[src/rtl/display_scan_controller_pkg.sv]
// Shared types and constants for the display scan controller.
// Optional leading-zero blanking is enabled by defining DISPLAY_SCAN_LZB_EN.
package display_pkg;
    localparam int NUM_DIGITS = 6;

    localparam logic [6:0] SEG_BLANK = 7'b0000000;
    localparam logic [6:0] SEG_CODE [0:9] = '{
        7'b1111101, 7'b1100000, 7'b0110111, 7'b1100111, 7'b1101010,
        7'b1001111, 7'b1011111, 7'b1100001, 7'b1111111, 7'b1101011
    };

    typedef enum logic [1:0] {LATCH, SHOW, BLANK} scan_state_t;
    typedef enum logic {PAGE_HMS, PAGE_SMS} page_t;

    typedef struct packed {
        logic [3:0] h1, h0, m1, m0, s1, s0, ms2, ms1, ms0;
    } bcd_time_t;

    // Only the nibbles that the page actually shows can raise an error.
    function automatic logic frame_err(input bcd_time_t t, input page_t p);
        logic shared;
        shared = (t.s1 > 4'd9) | (t.s0 > 4'd9);
        if (p == PAGE_HMS)
            return shared | (t.h1 > 4'd9) | (t.h0 > 4'd9) | (t.m1 > 4'd9) | (t.m0 > 4'd9);
        return shared | (t.ms2 > 4'd9) | (t.ms1 > 4'd9) | (t.ms0 > 4'd9);
    endfunction
endpackage

[src/rtl/display_scan_controller_if.sv]
// Time-field inputs and display outputs of the scan controller.
interface display_scan_if;
    logic [3:0] hours1, hours0, minutes1, minutes0, seconds1, seconds0;
    logic [3:0] milliseconds2, milliseconds1, milliseconds0;
    logic       page_sel;
    logic [6:0] seg;
    logic [display_pkg::NUM_DIGITS-1:0] an;
    logic       frame_done;
    logic       bcd_err;

    modport master (
        output hours1, hours0, minutes1, minutes0, seconds1, seconds0,
               milliseconds2, milliseconds1, milliseconds0, page_sel,
        input  seg, an, frame_done, bcd_err
    );
    modport slave (
        input  hours1, hours0, minutes1, minutes0, seconds1, seconds0,
               milliseconds2, milliseconds1, milliseconds0, page_sel,
        output seg, an, frame_done, bcd_err
    );
endinterface

[src/rtl/display_scan_controller_seg_lut.sv]
// BCD to 7-segment decoder; non-decimal nibbles decode to all segments off.
module seg_lut
    import display_pkg::*;
(
    input  logic [3:0] bcd,
    output logic [6:0] seg
);
    always_comb begin
        seg = SEG_BLANK;
        if (bcd <= 4'd9) seg = SEG_CODE[bcd];
    end
endmodule

[src/rtl/display_scan_controller.sv]
// Frame-snapshotting 6-digit scan controller with two display pages.
// Define DISPLAY_SCAN_LZB_EN to blank a leading zero hours digit on page 0.
module display_scan_controller
    import display_pkg::*;
#(
    parameter int DIV_CYCLES   = 100000,
    parameter int BLANK_CYCLES = 1000
) (
    input  logic          clk,
    input  logic          reset,
    display_scan_if.slave bus
);
    localparam int MAXC = (DIV_CYCLES > BLANK_CYCLES) ? DIV_CYCLES : BLANK_CYCLES;
    localparam int CW   = (MAXC > 1) ? $clog2(MAXC) : 1;
    localparam logic [CW-1:0] DIV_LAST   = CW'(DIV_CYCLES - 1);
    localparam logic [CW-1:0] BLANK_LAST = CW'((BLANK_CYCLES > 0) ? BLANK_CYCLES - 1 : 0);
    localparam logic [2:0]    LAST_SLOT  = 3'(NUM_DIGITS - 1);

    scan_state_t state;
    logic [2:0]  slot;
    logic [CW-1:0] cnt;
    bcd_time_t   snap, live;
    page_t       page, live_page;
    logic        started;
    logic [3:0]  nib;
    logic        blank_dig;
    logic [6:0]  lut_seg;

    assign live = {bus.hours1, bus.hours0, bus.minutes1, bus.minutes0,
                   bus.seconds1, bus.seconds0,
                   bus.milliseconds2, bus.milliseconds1, bus.milliseconds0};
    assign live_page = page_t'(bus.page_sel);

    // Digit selection from the frozen snapshot feeds the single shared decoder.
    always_comb begin
        nib       = 4'd0;
        blank_dig = 1'b0;
        if (page == PAGE_HMS) begin
            case (slot)
                3'd0:    nib = snap.h1;
                3'd1:    nib = snap.h0;
                3'd2:    nib = snap.m1;
                3'd3:    nib = snap.m0;
                3'd4:    nib = snap.s1;
                default: nib = snap.s0;
            endcase
`ifdef DISPLAY_SCAN_LZB_EN
            if (slot == 3'd0 && snap.h1 == 4'd0) blank_dig = 1'b1;
`endif
        end else begin
            case (slot)
                3'd0:    blank_dig = 1'b1;
                3'd1:    nib = snap.s1;
                3'd2:    nib = snap.s0;
                3'd3:    nib = snap.ms2;
                3'd4:    nib = snap.ms1;
                default: nib = snap.ms0;
            endcase
        end
    end

    seg_lut u_lut (.bcd(nib), .seg(lut_seg));

    always_ff @(posedge clk) begin
        if (reset) begin
            state          <= LATCH;
            slot           <= 3'd0;
            cnt            <= '0;
            snap           <= '0;
            page           <= PAGE_HMS;
            started        <= 1'b0;
            bus.seg        <= SEG_BLANK;
            bus.an         <= '0;
            bus.frame_done <= 1'b0;
            bus.bcd_err    <= 1'b0;
        end else begin
            // Outputs follow the state of the cycle just ending.
            bus.an         <= (state == SHOW) ? (NUM_DIGITS'(1) << slot) : '0;
            bus.seg        <= (state == SHOW && !blank_dig) ? lut_seg : SEG_BLANK;
            bus.frame_done <= (state == LATCH) && started;
            case (state)
                LATCH: begin
                    snap        <= live;
                    page        <= live_page;
                    bus.bcd_err <= frame_err(live, live_page);
                    started     <= 1'b1;
                    slot        <= 3'd0;
                    cnt         <= '0;
                    state       <= SHOW;
                end
                SHOW: begin
                    if (cnt == DIV_LAST) begin
                        cnt <= '0;
                        if (BLANK_CYCLES > 0)     state <= BLANK;
                        else if (slot == LAST_SLOT) state <= LATCH;
                        else                      slot  <= slot + 3'd1;
                    end else begin
                        cnt <= cnt + 1'b1;
                    end
                end
                BLANK: begin
                    if (cnt == BLANK_LAST) begin
                        cnt <= '0;
                        if (slot == LAST_SLOT) state <= LATCH;
                        else begin
                            slot  <= slot + 3'd1;
                            state <= SHOW;
                        end
                    end else begin
                        cnt <= cnt + 1'b1;
                    end
                end
                default: state <= LATCH;
            endcase
        end
    end
endmodule

[src/flat_wrapper.sv]
// flat-port wrapper written by rule: the top's interface ports become plain ports
module display_scan_controller_flat import display_pkg::*;
#(
    parameter int DIV_CYCLES   = 100000,
    parameter int BLANK_CYCLES = 1000
)
  (clk, reset, bus_hours1, bus_hours0, bus_minutes1, bus_minutes0, bus_seconds1, bus_seconds0, bus_milliseconds2, bus_milliseconds1, bus_milliseconds0, bus_page_sel, bus_seg, bus_an, bus_frame_done, bus_bcd_err);
  display_scan_if bus_i ();
  input  logic clk;
  input  logic reset;
  input wire logic [$bits(bus_i.hours1)-1:0] bus_hours1;
  input wire logic [$bits(bus_i.hours0)-1:0] bus_hours0;
  input wire logic [$bits(bus_i.minutes1)-1:0] bus_minutes1;
  input wire logic [$bits(bus_i.minutes0)-1:0] bus_minutes0;
  input wire logic [$bits(bus_i.seconds1)-1:0] bus_seconds1;
  input wire logic [$bits(bus_i.seconds0)-1:0] bus_seconds0;
  input wire logic [$bits(bus_i.milliseconds2)-1:0] bus_milliseconds2;
  input wire logic [$bits(bus_i.milliseconds1)-1:0] bus_milliseconds1;
  input wire logic [$bits(bus_i.milliseconds0)-1:0] bus_milliseconds0;
  input wire logic [$bits(bus_i.page_sel)-1:0] bus_page_sel;
  output wire logic [$bits(bus_i.seg)-1:0] bus_seg;
  output wire logic [$bits(bus_i.an)-1:0] bus_an;
  output wire logic [$bits(bus_i.frame_done)-1:0] bus_frame_done;
  output wire logic [$bits(bus_i.bcd_err)-1:0] bus_bcd_err;
  assign bus_i.hours1 = bus_hours1;
  assign bus_i.hours0 = bus_hours0;
  assign bus_i.minutes1 = bus_minutes1;
  assign bus_i.minutes0 = bus_minutes0;
  assign bus_i.seconds1 = bus_seconds1;
  assign bus_i.seconds0 = bus_seconds0;
  assign bus_i.milliseconds2 = bus_milliseconds2;
  assign bus_i.milliseconds1 = bus_milliseconds1;
  assign bus_i.milliseconds0 = bus_milliseconds0;
  assign bus_i.page_sel = bus_page_sel;
  assign bus_seg = bus_i.seg;
  assign bus_an = bus_i.an;
  assign bus_frame_done = bus_i.frame_done;
  assign bus_bcd_err = bus_i.bcd_err;
  display_scan_controller #(.DIV_CYCLES(DIV_CYCLES), .BLANK_CYCLES(BLANK_CYCLES)) u_core (.clk(clk), .reset(reset), .bus(bus_i));
endmodule
[config.mk]
export PLATFORM = ihp-sg13g2
export DESIGN_NAME = display_scan_controller_flat
export DESIGN_NICKNAME = d
export VERILOG_FILES = /design/src/rtl/display_scan_controller_pkg.sv /design/src/rtl/display_scan_controller_if.sv /design/src/rtl/display_scan_controller_seg_lut.sv /design/src/rtl/display_scan_controller.sv /design/src/flat_wrapper.sv
export SDC_FILE = /design/constraint.sdc
export NUM_CORES = 1
export LEC_CHECK = 0
export ABC_CLOCK_PERIOD_IN_PS = 2300
export BUFFER_PORTS_ARGS = -buffer_cell sg13g2_buf_4
export CORE_MARGIN = 22
export CORE_UTILIZATION = 35
export DETAILED_ROUTE_END_ITERATION = 7
export HOLD_SLACK_MARGIN = 0.05
export PLACE_DENSITY = 0.62
export SLEW_MARGIN = 20
export SYNTH_ARGS = -nofsm -noshare
export SYNTH_HDL_FRONTEND = slang
export SYNTH_SLANG_ARGS = --single-unit
[constraint.sdc]
create_clock -name clk -period 2.3 [get_ports clk]
set_input_delay 0.345 -clock clk [delete_from_list [all_inputs] [get_ports clk]]
set_output_delay 0.345 -clock clk [all_outputs]
set_load 0.005 [all_outputs]
Word level (Yosys, flattened, before mapping)
Memory sizes are Yosys's and may differ from the RTL's. A register that Yosys moved wholly into a read port is not among the register bits.
Index checks and enable logic that the tools add are counted.
{ "totals": {"regBits": 68, "mem_count": 1, "elab_cells": 86, "mem_bits_ro": 112} }
{ "classes": {"mux": 20, "n_addsub": 2, "shifts": 1, "eq_ne": 12, "n_bitwise": 12, "n_lt_le_gt_ge": 10, "n_reduce_logical": 11} }
{ "memory_table": {"columns": ["name", "depth", "word_bits", "rd", "rd_ports_with_merged_regs", "wr", "line", "text"], "rows": [
  ["(name not given)", 16, 7, 1, 1, 0, "display_scan_controller_seg_lut.sv:10", "if (bcd <= 4'd9) seg = SEG_CODE[bcd];"]
]} }
{ "ops": {"columns": ["op", "n"], "rows": [
  ["$pmux 17 s3", 1],
  ["$pmux 4 s5", 2],
  ["$gt 4x4->1 const B", 9],
  ["$mux 17", 2],
  ["$add 17x1->17 const B", 1],
  ["$eq 17x10->1 const B", 1],
  ["$eq 17x17->1 const B", 1],
  ["$mux 1", 8],
  ["$or 1x1->1", 8],
  ["$eq 3x2->1 const B", 2],
  ["$eq 3x3->1 const B", 2],
  ["$mux 3", 2],
  ["$pmux 2 s3", 1],
  ["$pmux 3 s2", 1],
  ["$shl 1x3->6 const A", 1],
  ["$not 4->5", 1],
  ["$le 4x4->1 const B", 1],
  ["$mux 2", 2],
  ["$mux 4", 1],
  ["$ne 2x2->1 const B", 2],
  ["$add 3x1->3 const B", 1],
  ["$eq 3x1->1 const B", 1],
  ["$logic_not 3->1", 1],
  ["$not 1->1", 3],
  ["12 further kinds", 13]
]} }

Logic depth before layout (Yosys ltp)
Gate-level depths: netlist of the first run.
{ "depth": {"word_depth": 8, "mapped_depth": 9, "depth_no_buf": 7} }

Modules after synthesis
From an unflattened synthesis of the first run, not the netlist that was laid out.
{ "unflattened": {"cells_unflattened": 483, "hier_area_um2": 7730.9} }
{ "modules_own_cells": {"columns": ["module", "cells_per_inst", "seq_area_each_um2", "instances", "area_per_inst_um2"], "rows": [
  ["display_scan_controller", 455, 3674.2, 1, 7447.9],
  ["seg_lut", 28, 0.0, 1, 283.0]
]} }

Worst setup path before layout of the first run
OpenSTA, ideal clock, no wires.
{ "synth_timing": {"kind": "reg-to-reg", "from": "register u_core.cnt[0]", "to": "register u_core.cnt[13]", "n_path_buf": 2, "required_ns": 2.179, "arrival_ns": 1.128, "stages_incl_launch_ff": 10, "setup_time_ns": 0.121, "slack_ns": 1.050, "path_cell_list": "dfrbpq_1 and3_1 buf_8 nand4_1 nor2_2 and3_1 buf_2 nand3_1 xor2_1 nor2_1"} }
{ "synth_between": {"elab_chain_cells": 3, "word_cells_on_any_way": 6, "classes_between": "1 x add/sub; 2 x eq/ne; 3 x mux"} }
{ "synth_lines": {"columns": ["item", "line", "text"], "rows": [
  ["start, declared", "display_scan_controller.sv:21", "logic [CW-1:0] cnt;"],
  ["start signal, assigned", "display_scan_controller.sv:98", "cnt <= cnt + 1'b1;"],
  ["start signal, assigned", "display_scan_controller.sv:110", "cnt <= cnt + 1'b1;"],
  ["$add 17x1->17, or another cell as far along", "display_scan_controller.sv:98, display_scan_controller.sv:110", null],
  ["$mux 17 (on tied branches)", "display_scan_controller.sv:102, display_scan_controller.sv:92", null],
  ["$pmux 17 s3 *", "display_scan_controller.sv:81", "case (state)"]
]} }
Mark *: on every way between the ends. The rest lies on a longest branch, timed or not.
A chain may end at the register's enable or synchronous reset.

Final worst setup path of the first run
{ "layout_timing": {"from": "register u_core.slot[1]", "to": "register u_core.bus.seg[0] (netlist name)"} }
{ "layout_between": {"elab_chain_cells": 7, "word_cells_on_any_way": 17, "classes_between": "1 x order compare; 4 x eq/ne; 5 x mux; 3 x bitwise; 4 x reduce/logical"} }
{ "layout_lines": {"columns": ["item", "line", "text"], "rows": [
  ["start, declared", "display_scan_controller.sv:20", "logic [2:0] slot;"],
  ["start signal, assigned", "display_scan_controller.sv:96", "else slot <= slot + 3'd1;"],
  ["start signal, assigned", "display_scan_controller.sv:106", "slot <= slot + 3'd1;"],
  ["branches (longest 7 deep; another with $le 4x4->1)", null, null]
]} }
Parallel ways; which one is timed is not known.

==> impl_metrics.py, run 1 <==
metrics = {
    "run_status": {
        "outcome": "finished with violations",
        "violations": "fanout limit",
    },
    "layout": {
        "final_util": 0.445,
        "fillers": 1276,
        "seqCellArea_sq_mm": 0.00367,
        "multi_input_area_sq_mm": 0.00323,
        "layout-drive-gt1-share": 0.135,
        "antenna_cells": 0,
        "syn2layout_area_growth_pct": 25.8,
        "fin_nets": 642,
    },
    "clock_network": {
        "htree_levels": 4,
        "cts_setup_buffers": 0,
        "holdBufCountCts": 0,
        "clkSlewWorstSetupHoldPaths_ns": 0.03,
        "clock-sinks": 75,
        "cts_buffers": 17,
        "insertion_delay_ns": 0.30,
        "ctsResizeCount": 0,
        "cts_tree": "done",
        "clockBufferDepth": 2,
        "ctsRootBufferMaster": "buf_8",
    },
    "yosys": {
        "synthFlopType": "dfrbpq_1",
        "netlist_top_cells_area": "dfrbpq_1 50%, nand2_1 8.5%, a21oi_1 8.0%",
        "synth_area_sq_mm": 0.00737,
        "synth_top_area_share": 0.499,
        "syn_avg_cell_area_sq_um": 15.8,
        "synth-warning-count": 1,
        "synth_most_common_cell": "nand2_1",
        "yosys.area.top_type": "dfrbpq_1",
        "synth-seq-area-share": 0.499,
        "synth_cell_types": 34,
        "synth_common_cells": "86 x nand2_1, 75 x dfrbpq_1, 65 x a21oi_1, 32 x o21ai_1, 26 x nor2_1",
        "synth_seq_cells": 75,
        "syn_inst": 465,
    },
    "worst_hold_path": {
        "hold_path_class": "input port to flip-flop",
    },
    "timing": {
        "worst_slew_pin_slew_ns": 0.357,
        "final.min_clock_period_ns": 1.70,
        "worst_slack_ns": 0.601,
        "drv_slew": 0,
        "setup_violations": 0,
        "finalCritPeriodShare": 0.739,
        "relSlewSlack": 0.858,
        "fin_skew_ns": 0.0127,
        "fanout_violations": 1,
        "hold_viol_final": 0,
        "rsz0062_at_grt": "no",
        "setup_tns_ns": 0,
        "max_freq_mhz": 589,
    },
    "job": {
        "cap_violations": 0,
    },
    "critical_path": {
        "crit_type": "flip-flop to flip-flop",
        "worst_ep_required_time_ns": 2.47,
        "end_kind": "flip-flop",
        "startpoint_type": "flip-flop",
        "worstPathMaxFanout": 8,
        "crit_arrival_ns": 1.87,
    },
    "route": {
        "wl_um": 13600,
        "drc": 0,
        "route.metal3.wl_um": 6340,
        "wire_per_inst_um": 22.5,
        "drtIter0Drc": 115,
        "drt-vias-per-instance": 5.67,
        "ant_nets": 0,
        "drt-metal2-wl_um": 7040,
        "metal4_length_um": 251,
        "firstDrtPassIters": 4,
        "vias": 3439,
    },
    "place": {
        "io_buffer_count": 53,
        "gp_congestion": 0.514,
        "dp_hpwl_um": 10800,
        "post-place-ws_ns": 0.614,
    },
    "power": {
        "peakVddDrop_uv": 4480,
        "power.density_mw_per_mm2": 384,
        "leakagePower_nw": 770,
    },
    "die": {
        "num_rows": 38,
        "die-area_sq_mm": 0.0357,
        "tap_cells": 0,
        "core_area_sq_mm": 0.0208,
        "chipWidth_um": 189,
        "die_h_um": 189,
        "start_util": 0.354,
        "pin_count": 54,
    },
    "grt": {
        "grt_max_degree": 17,
        "grt_pass1_wl_um": 22300,
        "antenna_found_initial": 0,
        "first_global_vias": 3670,
        "grt_use_total": 0.0542,
        "gr-total-overflow": 0,
    },
}
[per-layer routing]
layer,part of all wire,GRT usage,vias to the layer above
Metal5,0,0,-
Metal4,0.018,0.000250,0
Metal3,0.47,0.0912,52
Metal2,0.52,0.130,1532
Metal1,-,-,1855
[state kept, by name, summed over array words and instances, names as in the netlist]
signal / cells
u_core.slot: 3
u_core.bus.seg: 7
u_core.state: 2
u_core.snap: 36
u_core.bus.an: 6
u_core.cnt: 17
u_core.bus.frame_done: 1
u_core.page: 1
u_core.bus.bcd_err: 1
u_core.started: 1
[critical path, stage by stage, from the launching register on]
cell,delay (ns)
dfrbpq_1,0.24
buf_1,0.20
buf_1,0.17
mux2_1,0.19
a221oi_1,0.13
a21oi_1,0.06
o21ai_1,0.16
nand2_1,0.20
or2_1,0.14
a21oi_1,0.07
[where the power goes]
group	total, W	internal (W)	switching [W]
Clock	0.00149	0.00105	0.000439
Combinational	0.000220	0.0000975	0.000123
Sequential	0.00186	0.00183	0.0000234
Total	0.00356	0.00298	0.000585
[worst paths after layout]
| check | to | slack [ns] | cells after the start | startpoint |
|---|---|---|---|---|
| setup / recovery | u_core.bus.seg[0] | 0.60 | 9 | u_core.slot[1] |
| hold / removal | u_core.state[0] | 0.21 | 2 | reset |
| setup reg to reg | u_core.bus.seg[0] | 0.60 | 9 | u_core.slot[1] |
| hold reg to reg | u_core.bus.frame_done | 0.29 | 2 | u_core.started |
[cells by family after synthesis]
kind of cell	after synthesis	synth area share
other cells	1	0.000985
compound gates	116	0.151
mux	10	0.0246
flops	75	0.499
xor+xnor	9	0.0177
simple gates	206	0.245
buf+inv	48	0.0618
[area by class of cell]
cell class / instances / area share
Sequential cell: 75 / 0.396
Multi-Input combinational cell: 341 / 0.348
Timing Repair Buffer: 82 / 0.106
Clock buffer: 17 / 0.0809
Tie cell: 75 / 0.0587
Inverter: 11 / 0.00666
Clock inverter: 5 / 0.00294
[through the flow]
stage / instances / cell area (sq um) / power [W] / hold slack [ns]
after floorplan: 539 / 7900 / 0.00200 / 0.259
after global placement: 584 / 8490 / 0.00209 / 0.271
after detailed placement: 584 / 8490 / 0.00209 / 0.284
after CTS: 606 / 9270 / 0.00359 / 0.191
after global routing: 606 / 9270 / 0.00368 / 0.198
final: 606 / 9270 / 0.00356 / 0.207
[placed cells by master (no fill, tap or decap), types with 9 or more instances in the layout]
cell type | Yosys | final
a21oi_1 | 65 | 65
a22oi_1 | 10 | 10
and3_1 | 9 | 9
buf_1 | 22 | 28
buf_16 | 0 | 16
buf_4 | 2 | 53
dfrbpq_1 | 75 | 75
inv_1 | 10 | 15
mux2_1 | 10 | 10
nand2_1 | 86 | 86
nand2b_1 | 10 | 10
nand3_1 | 13 | 13
nand4_1 | 10 | 10
nor2_1 | 26 | 26
nor2b_1 | 10 | 10
nor3_1 | 9 | 9
o21ai_1 | 32 | 32
tiehi | 1 | 75
(Power assumes the default switching activity.)
==> run 2: changes to the inputs <==
--- a/config.mk
+++ b/config.mk
@@ -5,7 +5,7 @@
 export SDC_FILE = /design/constraint.sdc
 export NUM_CORES = 1
 export LEC_CHECK = 0
-export ABC_CLOCK_PERIOD_IN_PS = 2300
+export ABC_CLOCK_PERIOD_IN_PS = 1800
 export BUFFER_PORTS_ARGS = -buffer_cell sg13g2_buf_4
 export CORE_MARGIN = 22
 export CORE_UTILIZATION = 35
==> constraint.sdc (replaced) <==
create_clock -name clk -period 1.8 [get_ports clk]
set_input_delay 0.27 -clock clk [delete_from_list [all_inputs] [get_ports clk]]
set_output_delay 0.27 -clock clk [all_outputs]
set_load 0.005 [all_outputs]
==> run 2 against run 1 <==
- the flow still finishes with violations (fanout limit)
- sequential cell count did not move
- combinational power rose by 29%
- core utilization increased by 0.25 points
- final area up 0.57%
- count of clock-buffer cells in the layout stayed put
- maximum frequency up 6.7%
- total power is 28% higher
- critical path depth stayed put
- worst hold slack got worse by 0.069 ns
- die area is the same
- non-clock buffer count up 7
- clock power grew 27%
- largest power group unchanged
==> impl_metrics.py, run 2 (synthesis gave the netlist of run 1 again) <==
metrics = {
    "clock_network": {
        "ctsResizeCount": 0,
        "clkSlewWorstSetupHoldPaths_ns": 0.03,
        "clockBufferDepth": 2,
        "cts_setup_buffers": 0,
        "htree_levels": 4,
        "ctsRootBufferMaster": "buf_8",
        "holdBufCountCts": 0,
        "cts_buffers": 17,
        "cts_tree": "done",
        "clock-sinks": 75,
        "insertion_delay_ns": 0.30,
    },
    "timing": {
        "hold_viol_final": 0,
        "setup_violations": 0,
        "fanout_violations": 1,
        "finalCritPeriodShare": 0.885,
        "max_freq_mhz": 628,
        "final.min_clock_period_ns": 1.59,
        "rsz0062_at_grt": "no",
        "setup_tns_ns": 0,
        "worst_slew_pin_slew_ns": 0.361,
        "drv_slew": 0,
        "relSlewSlack": 0.856,
        "fin_skew_ns": 0.00614,
    },
    "critical_path": {
        "end_kind": "flip-flop",
        "worstPathMaxFanout": 8,
        "startpoint_type": "flip-flop",
        "path_cells": "buf_2 > buf_1 > mux2_1 > a221oi_1 > a21oi_1 > o21ai_1 > nand2_1 > or2_1 > a21oi_1",
        "crit_top_cell": "a21oi_1",
        "crit_slowest_cell": "dfrbpq_1",
        "crit_family": "compound AO/OA/AOI/OAI gates",
        "crit_buf_inv": 2,
        "slowest_delay_ns": 0.23,
        "crit_arrival_ns": 1.76,
        "worst_ep_required_time_ns": 1.97,
        "crit_type": "flip-flop to flip-flop",
    },
    "die": {
        "num_rows": 38,
        "start_util": 0.354,
        "core_area_sq_mm": 0.0208,
        "chipWidth_um": 189,
        "die_h_um": 189,
        "die-area_sq_mm": 0.0357,
        "tap_cells": 0,
        "pin_count": 54,
    },
    "layout": {
        "seqCellArea_sq_mm": 0.00367,
        "mostFrequentLayoutCells": "86 x nand2_1, 75 x dfrbpq_1, 75 x tiehi, 65 x a21oi_1, 53 x buf_4",
        "largest-register": "u_core.snap",
        "fin_nets": 649,
        "multi_input_area_sq_mm": 0.00323,
        "layout_commonest_cell": "nand2_1",
        "largest_register_ffs": 36,
        "antenna_cells": 0,
        "fillers": 1261,
        "syn2layout_area_growth_pct": 26.5,
        "largest_registers": "u_core.snap: 36 flops, u_core.cnt: 17 flops, u_core.bus.seg: 7 flops",
        "layout-drive-gt1-share": 0.135,
    },
    "power": {
        "total_power_w": 0.00455,
        "power.density_mw_per_mm2": 488,
        "leakagePower_nw": 772,
        "peakVddDrop_uv": 7320,
    },
    "place": {
        "io_buffer_count": 53,
        "dp_hpwl_um": 11000,
        "gp_congestion": 0.526,
    },
    "route": {
        "wire_per_inst_um": 22.4,
        "wl_um": 13800,
        "drc": 0,
        "vias": 3500,
        "ant_nets": 0,
        "firstDrtPassIters": 4,
        "drt-vias-per-instance": 5.71,
        "drtIter0Drc": 156,
    },
    "grt": {
        "first_global_vias": 3570,
        "grt_pass1_wl_um": 21900,
        "gr-total-overflow": 0,
        "antenna_found_initial": 0,
        "grt_use_total": 0.0535,
        "grt_max_degree": 17,
    },
    "worst_hold_path": {
        "hold_path_class": "input port to flip-flop",
    },
    "job": {
        "cap_violations": 0,
    },
    "run_status": {
        "violations": "fanout limit",
        "outcome": "finished with violations",
    },
}
[run 2: cell type report]
| cell class | count | area share |
|---|---|---|
| tie cells | 75 | 0.0584 |
| clock buffers | 17 | 0.0804 |
| inverters | 11 | 0.00662 |
| flip-flops and latches | 75 | 0.394 |
| multi-input cells | 341 | 0.347 |
| repair buffers | 89 | 0.111 |
| clock inverters | 5 | 0.00292 |
[run 2: power breakdown]
part,total [W],switching (W),internal (W)
Combinational,0.000283,0.000156,0.000126
Sequential,0.00238,0.0000315,0.00234
Clock,0.00189,0.000555,0.00134
[run 2: layer usage]
metal / wire (um) / track usage
Metal4: 170 / 0.000125
Metal5: 0 / 0
Metal3: 6580 / 0.0927
Metal2: 7010 / 0.124
[run 2: final timing paths]
check	startpoint	to	slack (ns)	depth (start not counted)
setup reg to reg	u_core.slot[1]	u_core.bus.seg[0]	0.21	9
hold / removal	reset	u_core.cnt[15]	0.14	2
hold reg to reg	u_core.started	u_core.bus.frame_done	0.28	2
setup / recovery	u_core.slot[1]	u_core.bus.seg[0]	0.21	9
[run 2: per-stage QoR]
| step | instances | area (sq um) | util | hold slack, ns | setup WS [ns] |
|---|---|---|---|---|---|
| after floorplan | 539 | 7900 | - | 0.259 | 0.550 |
| after global placement | 591 | 8540 | 0.410 | 0.272 | 0.325 |
| after detailed placement | 591 | 8540 | 0.410 | 0.272 | 0.224 |
| after CTS | 613 | 9320 | 0.448 | 0.120 | 0.232 |
| after global routing | 613 | 9320 | 0.448 | 0.109 | 0.0809 |
| final | 613 | 9320 | 0.448 | 0.138 | 0.207 |
==> run 3: changes to the inputs <==
--- a/config.mk
+++ b/config.mk
@@ -5,13 +5,12 @@
 export SDC_FILE = /design/constraint.sdc
 export NUM_CORES = 1
 export LEC_CHECK = 0
-export ABC_CLOCK_PERIOD_IN_PS = 1800
 export BUFFER_PORTS_ARGS = -buffer_cell sg13g2_buf_4
 export CORE_MARGIN = 22
-export CORE_UTILIZATION = 35
+export CORE_UTILIZATION = 50
 export DETAILED_ROUTE_END_ITERATION = 7
 export HOLD_SLACK_MARGIN = 0.05
-export PLACE_DENSITY = 0.62
+export PLACE_DENSITY = 0.81
 export SLEW_MARGIN = 20
 export SYNTH_ARGS = -nofsm -noshare
 export SYNTH_HDL_FRONTEND = slang
==> run 3 against run 2 <==
- the flow still finishes with violations (fanout limit)
- clock skew decreased by 0.0029 ns
- sequential power about the same
- total power decreased by 17%
- clock power decreased by 40%
- cell count decreased by 0.33%
- die area decreased by 23%
- register-to-register slack got worse by 0.03 ns
- via count increased by 1.4%
- routed wire length decreased by 0.68%
- core utilization increased by 18 points
==> impl_metrics.py, run 3 (synthesis gave the netlist of run 1 again) <==
metrics = {
    "clock_network": {
        "ctsResizeCount": 0,
        "clock-sinks": 75,
        "insertion_delay_ns": 0.34,
        "cts_tree": "done",
        "htree_levels": 4,
        "holdBufCountCts": 0,
        "cts_buffers": 17,
        "clockBufferDepth": 2,
        "cts_setup_buffers": 0,
        "clkSlewWorstSetupHoldPaths_ns": 0.04,
        "ctsRootBufferMaster": "buf_4",
    },
    "die": {
        "chipWidth_um": 165,
        "num_rows": 31,
        "pin_count": 54,
        "tap_cells": 0,
        "core_area_sq_mm": 0.0142,
        "die_h_um": 165,
        "start_util": 0.520,
        "die-area_sq_mm": 0.0274,
    },
    "power": {
        "p_int_w": 0.00314,
        "leakagePower_nw": 379,
        "p_clk_frac": 0.298,
        "power_switching_w": 0.000638,
        "power.density_mw_per_mm2": 423,
        "peakVddDrop_uv": 4620,
        "combPwrFrac": 0.075,
        "switching_share": 0.169,
        "seqPwrFrac": 0.627,
    },
    "timing": {
        "fin_skew_ns": 0.00323,
        "fanout_violations": 1,
        "setup_violations": 0,
        "relSlewSlack": 0.855,
        "drv_slew": 0,
        "hold_viol_final": 0,
        "final.min_clock_period_ns": 1.62,
        "max_freq_mhz": 616,
        "worst_slew_pin_slew_ns": 0.364,
        "finalCritPeriodShare": 0.903,
        "rsz0062_at_grt": "no",
        "setup_tns_ns": 0,
    },
    "grt": {
        "antenna_found_initial": 0,
        "grt_use_total": 0.0718,
        "grt_pass1_wl_um": 22200,
        "first_global_vias": 3641,
        "gr-total-overflow": 0,
        "grt_max_degree": 17,
    },
    "layout": {
        "layout_commonest_cell": "nand2_1",
        "fin_nets": 647,
        "antenna_cells": 0,
        "largest_registers": "u_core.snap: 36 flops, u_core.cnt: 17 flops, u_core.bus.seg: 7 flops",
        "mostFrequentLayoutCells": "86 x nand2_1, 75 x dfrbpq_1, 75 x tiehi, 65 x a21oi_1, 54 x buf_4",
        "largest_register_ffs": 36,
        "final_util": 0.631,
        "largest-register": "u_core.snap",
        "layout-drive-gt1-share": 0.133,
        "syn2layout_area_growth_pct": 21.4,
    },
    "critical_path": {
        "r2r-start": "u_core.slot[1]",
        "crit_arrival_ns": 1.83,
        "crit_start": "u_core.slot[1]",
        "worstPathMaxFanout": 8,
        "worst_ep_required_time_ns": 2.00,
        "crit_type": "flip-flop to flip-flop",
        "startpoint_type": "flip-flop",
        "end_kind": "flip-flop",
    },
    "route": {
        "drtIter0Drc": 196,
        "drt-metal2-wl_um": 7120,
        "ant_nets": 0,
        "wl_um": 13700,
        "firstDrtPassIters": 4,
        "drc": 0,
        "wire_per_inst_um": 22.4,
        "vias": 3549,
        "metal4_length_um": 433,
        "route.metal3.wl_um": 6110,
        "drt-vias-per-instance": 5.81,
    },
    "run_status": {
        "outcome": "finished with violations",
        "violations": "fanout limit",
    },
    "job": {
        "cap_violations": 0,
    },
    "place": {
        "gp_congestion": 0.516,
        "dp_hpwl_um": 10800,
        "io_buffer_count": 53,
    },
    "worst_hold_path": {
        "hp-start": "bus_hours0[0]",
        "hold_path_class": "input port to flip-flop",
    },
}
## run 3: cell types whose count changed in the layout (fill, tap and decap cells not counted)
cell    delta
buf_8     +15
buf_16    -16
buf_2      -2
buf_4      +1
## run 3: stage by stage
step | hold slack (ns) | instances | total power [W] | area, sq um | worst slack [ns]
floorplan | 0.259 | 539 | 0.00256 | 7900 | 0.550
global placement | 0.273 | 589 | 0.00266 | 8530 | 0.316
detailed placement | 0.288 | 589 | 0.00267 | 8530 | 0.205
CTS | 0.0937 | 611 | 0.00380 | 8940 | 0.191
global route | 0.0853 | 611 | 0.00391 | 8940 | 0.0274
finish | 0.104 | 611 | 0.00378 | 8940 | 0.175
## run 3: power groups by stage
stage                     logic (W)  clock network [W]  registers (W)
final                      0.000284            0.00113        0.00237
after global routing       0.000318            0.00121        0.00238
after CTS                  0.000281            0.00115        0.00237
after detailed placement   0.000279                  0        0.00240
after global placement     0.000269                  0        0.00239
after floorplan            0.000177                  0        0.00238
## run 3: worst paths after layout
| check | to | slack, ns | depth (start not counted) |
|---|---|---|---|
| setup / recovery | u_core.bus.seg[0] | 0.18 | 8 |
| hold / removal | u_core.snap[28] | 0.10 | 3 |
| setup reg to reg | u_core.bus.seg[0] | 0.18 | 8 |
| hold reg to reg | u_core.bus.frame_done | 0.30 | 2 |
## run 3: routing by layer
layer / global-route usage / vias to the layer above / part of all wire
Metal1: - / 1867 / -
Metal5: 0 / - / 0
Metal3: 0.111 / 103 / 0.45
Metal4: 0.000170 / 0 / 0.032
Metal2: 0.184 / 1579 / 0.52
## run 3: layout make-up
type	instances	area, sq um
Fill cell	721	5230
Clock inverter	5	27.2
Tie cell	75	544
Timing Repair Buffer	87	1020
Inverter	11	61.7
Multi-Input combinational cell	341	3230
Clock buffer	17	392
Sequential cell	75	3670
## run 3: critical path, cell delays in order (launching register included)
cell and delay [ns]:
dfrbpq_1 0.25, buf_1 0.16, nor2b_1 0.14, a22oi_1 0.10, nand3_1 0.10, o21ai_1 0.32, nand2_1 0.20, or2_1 0.15
a21oi_1 0.07
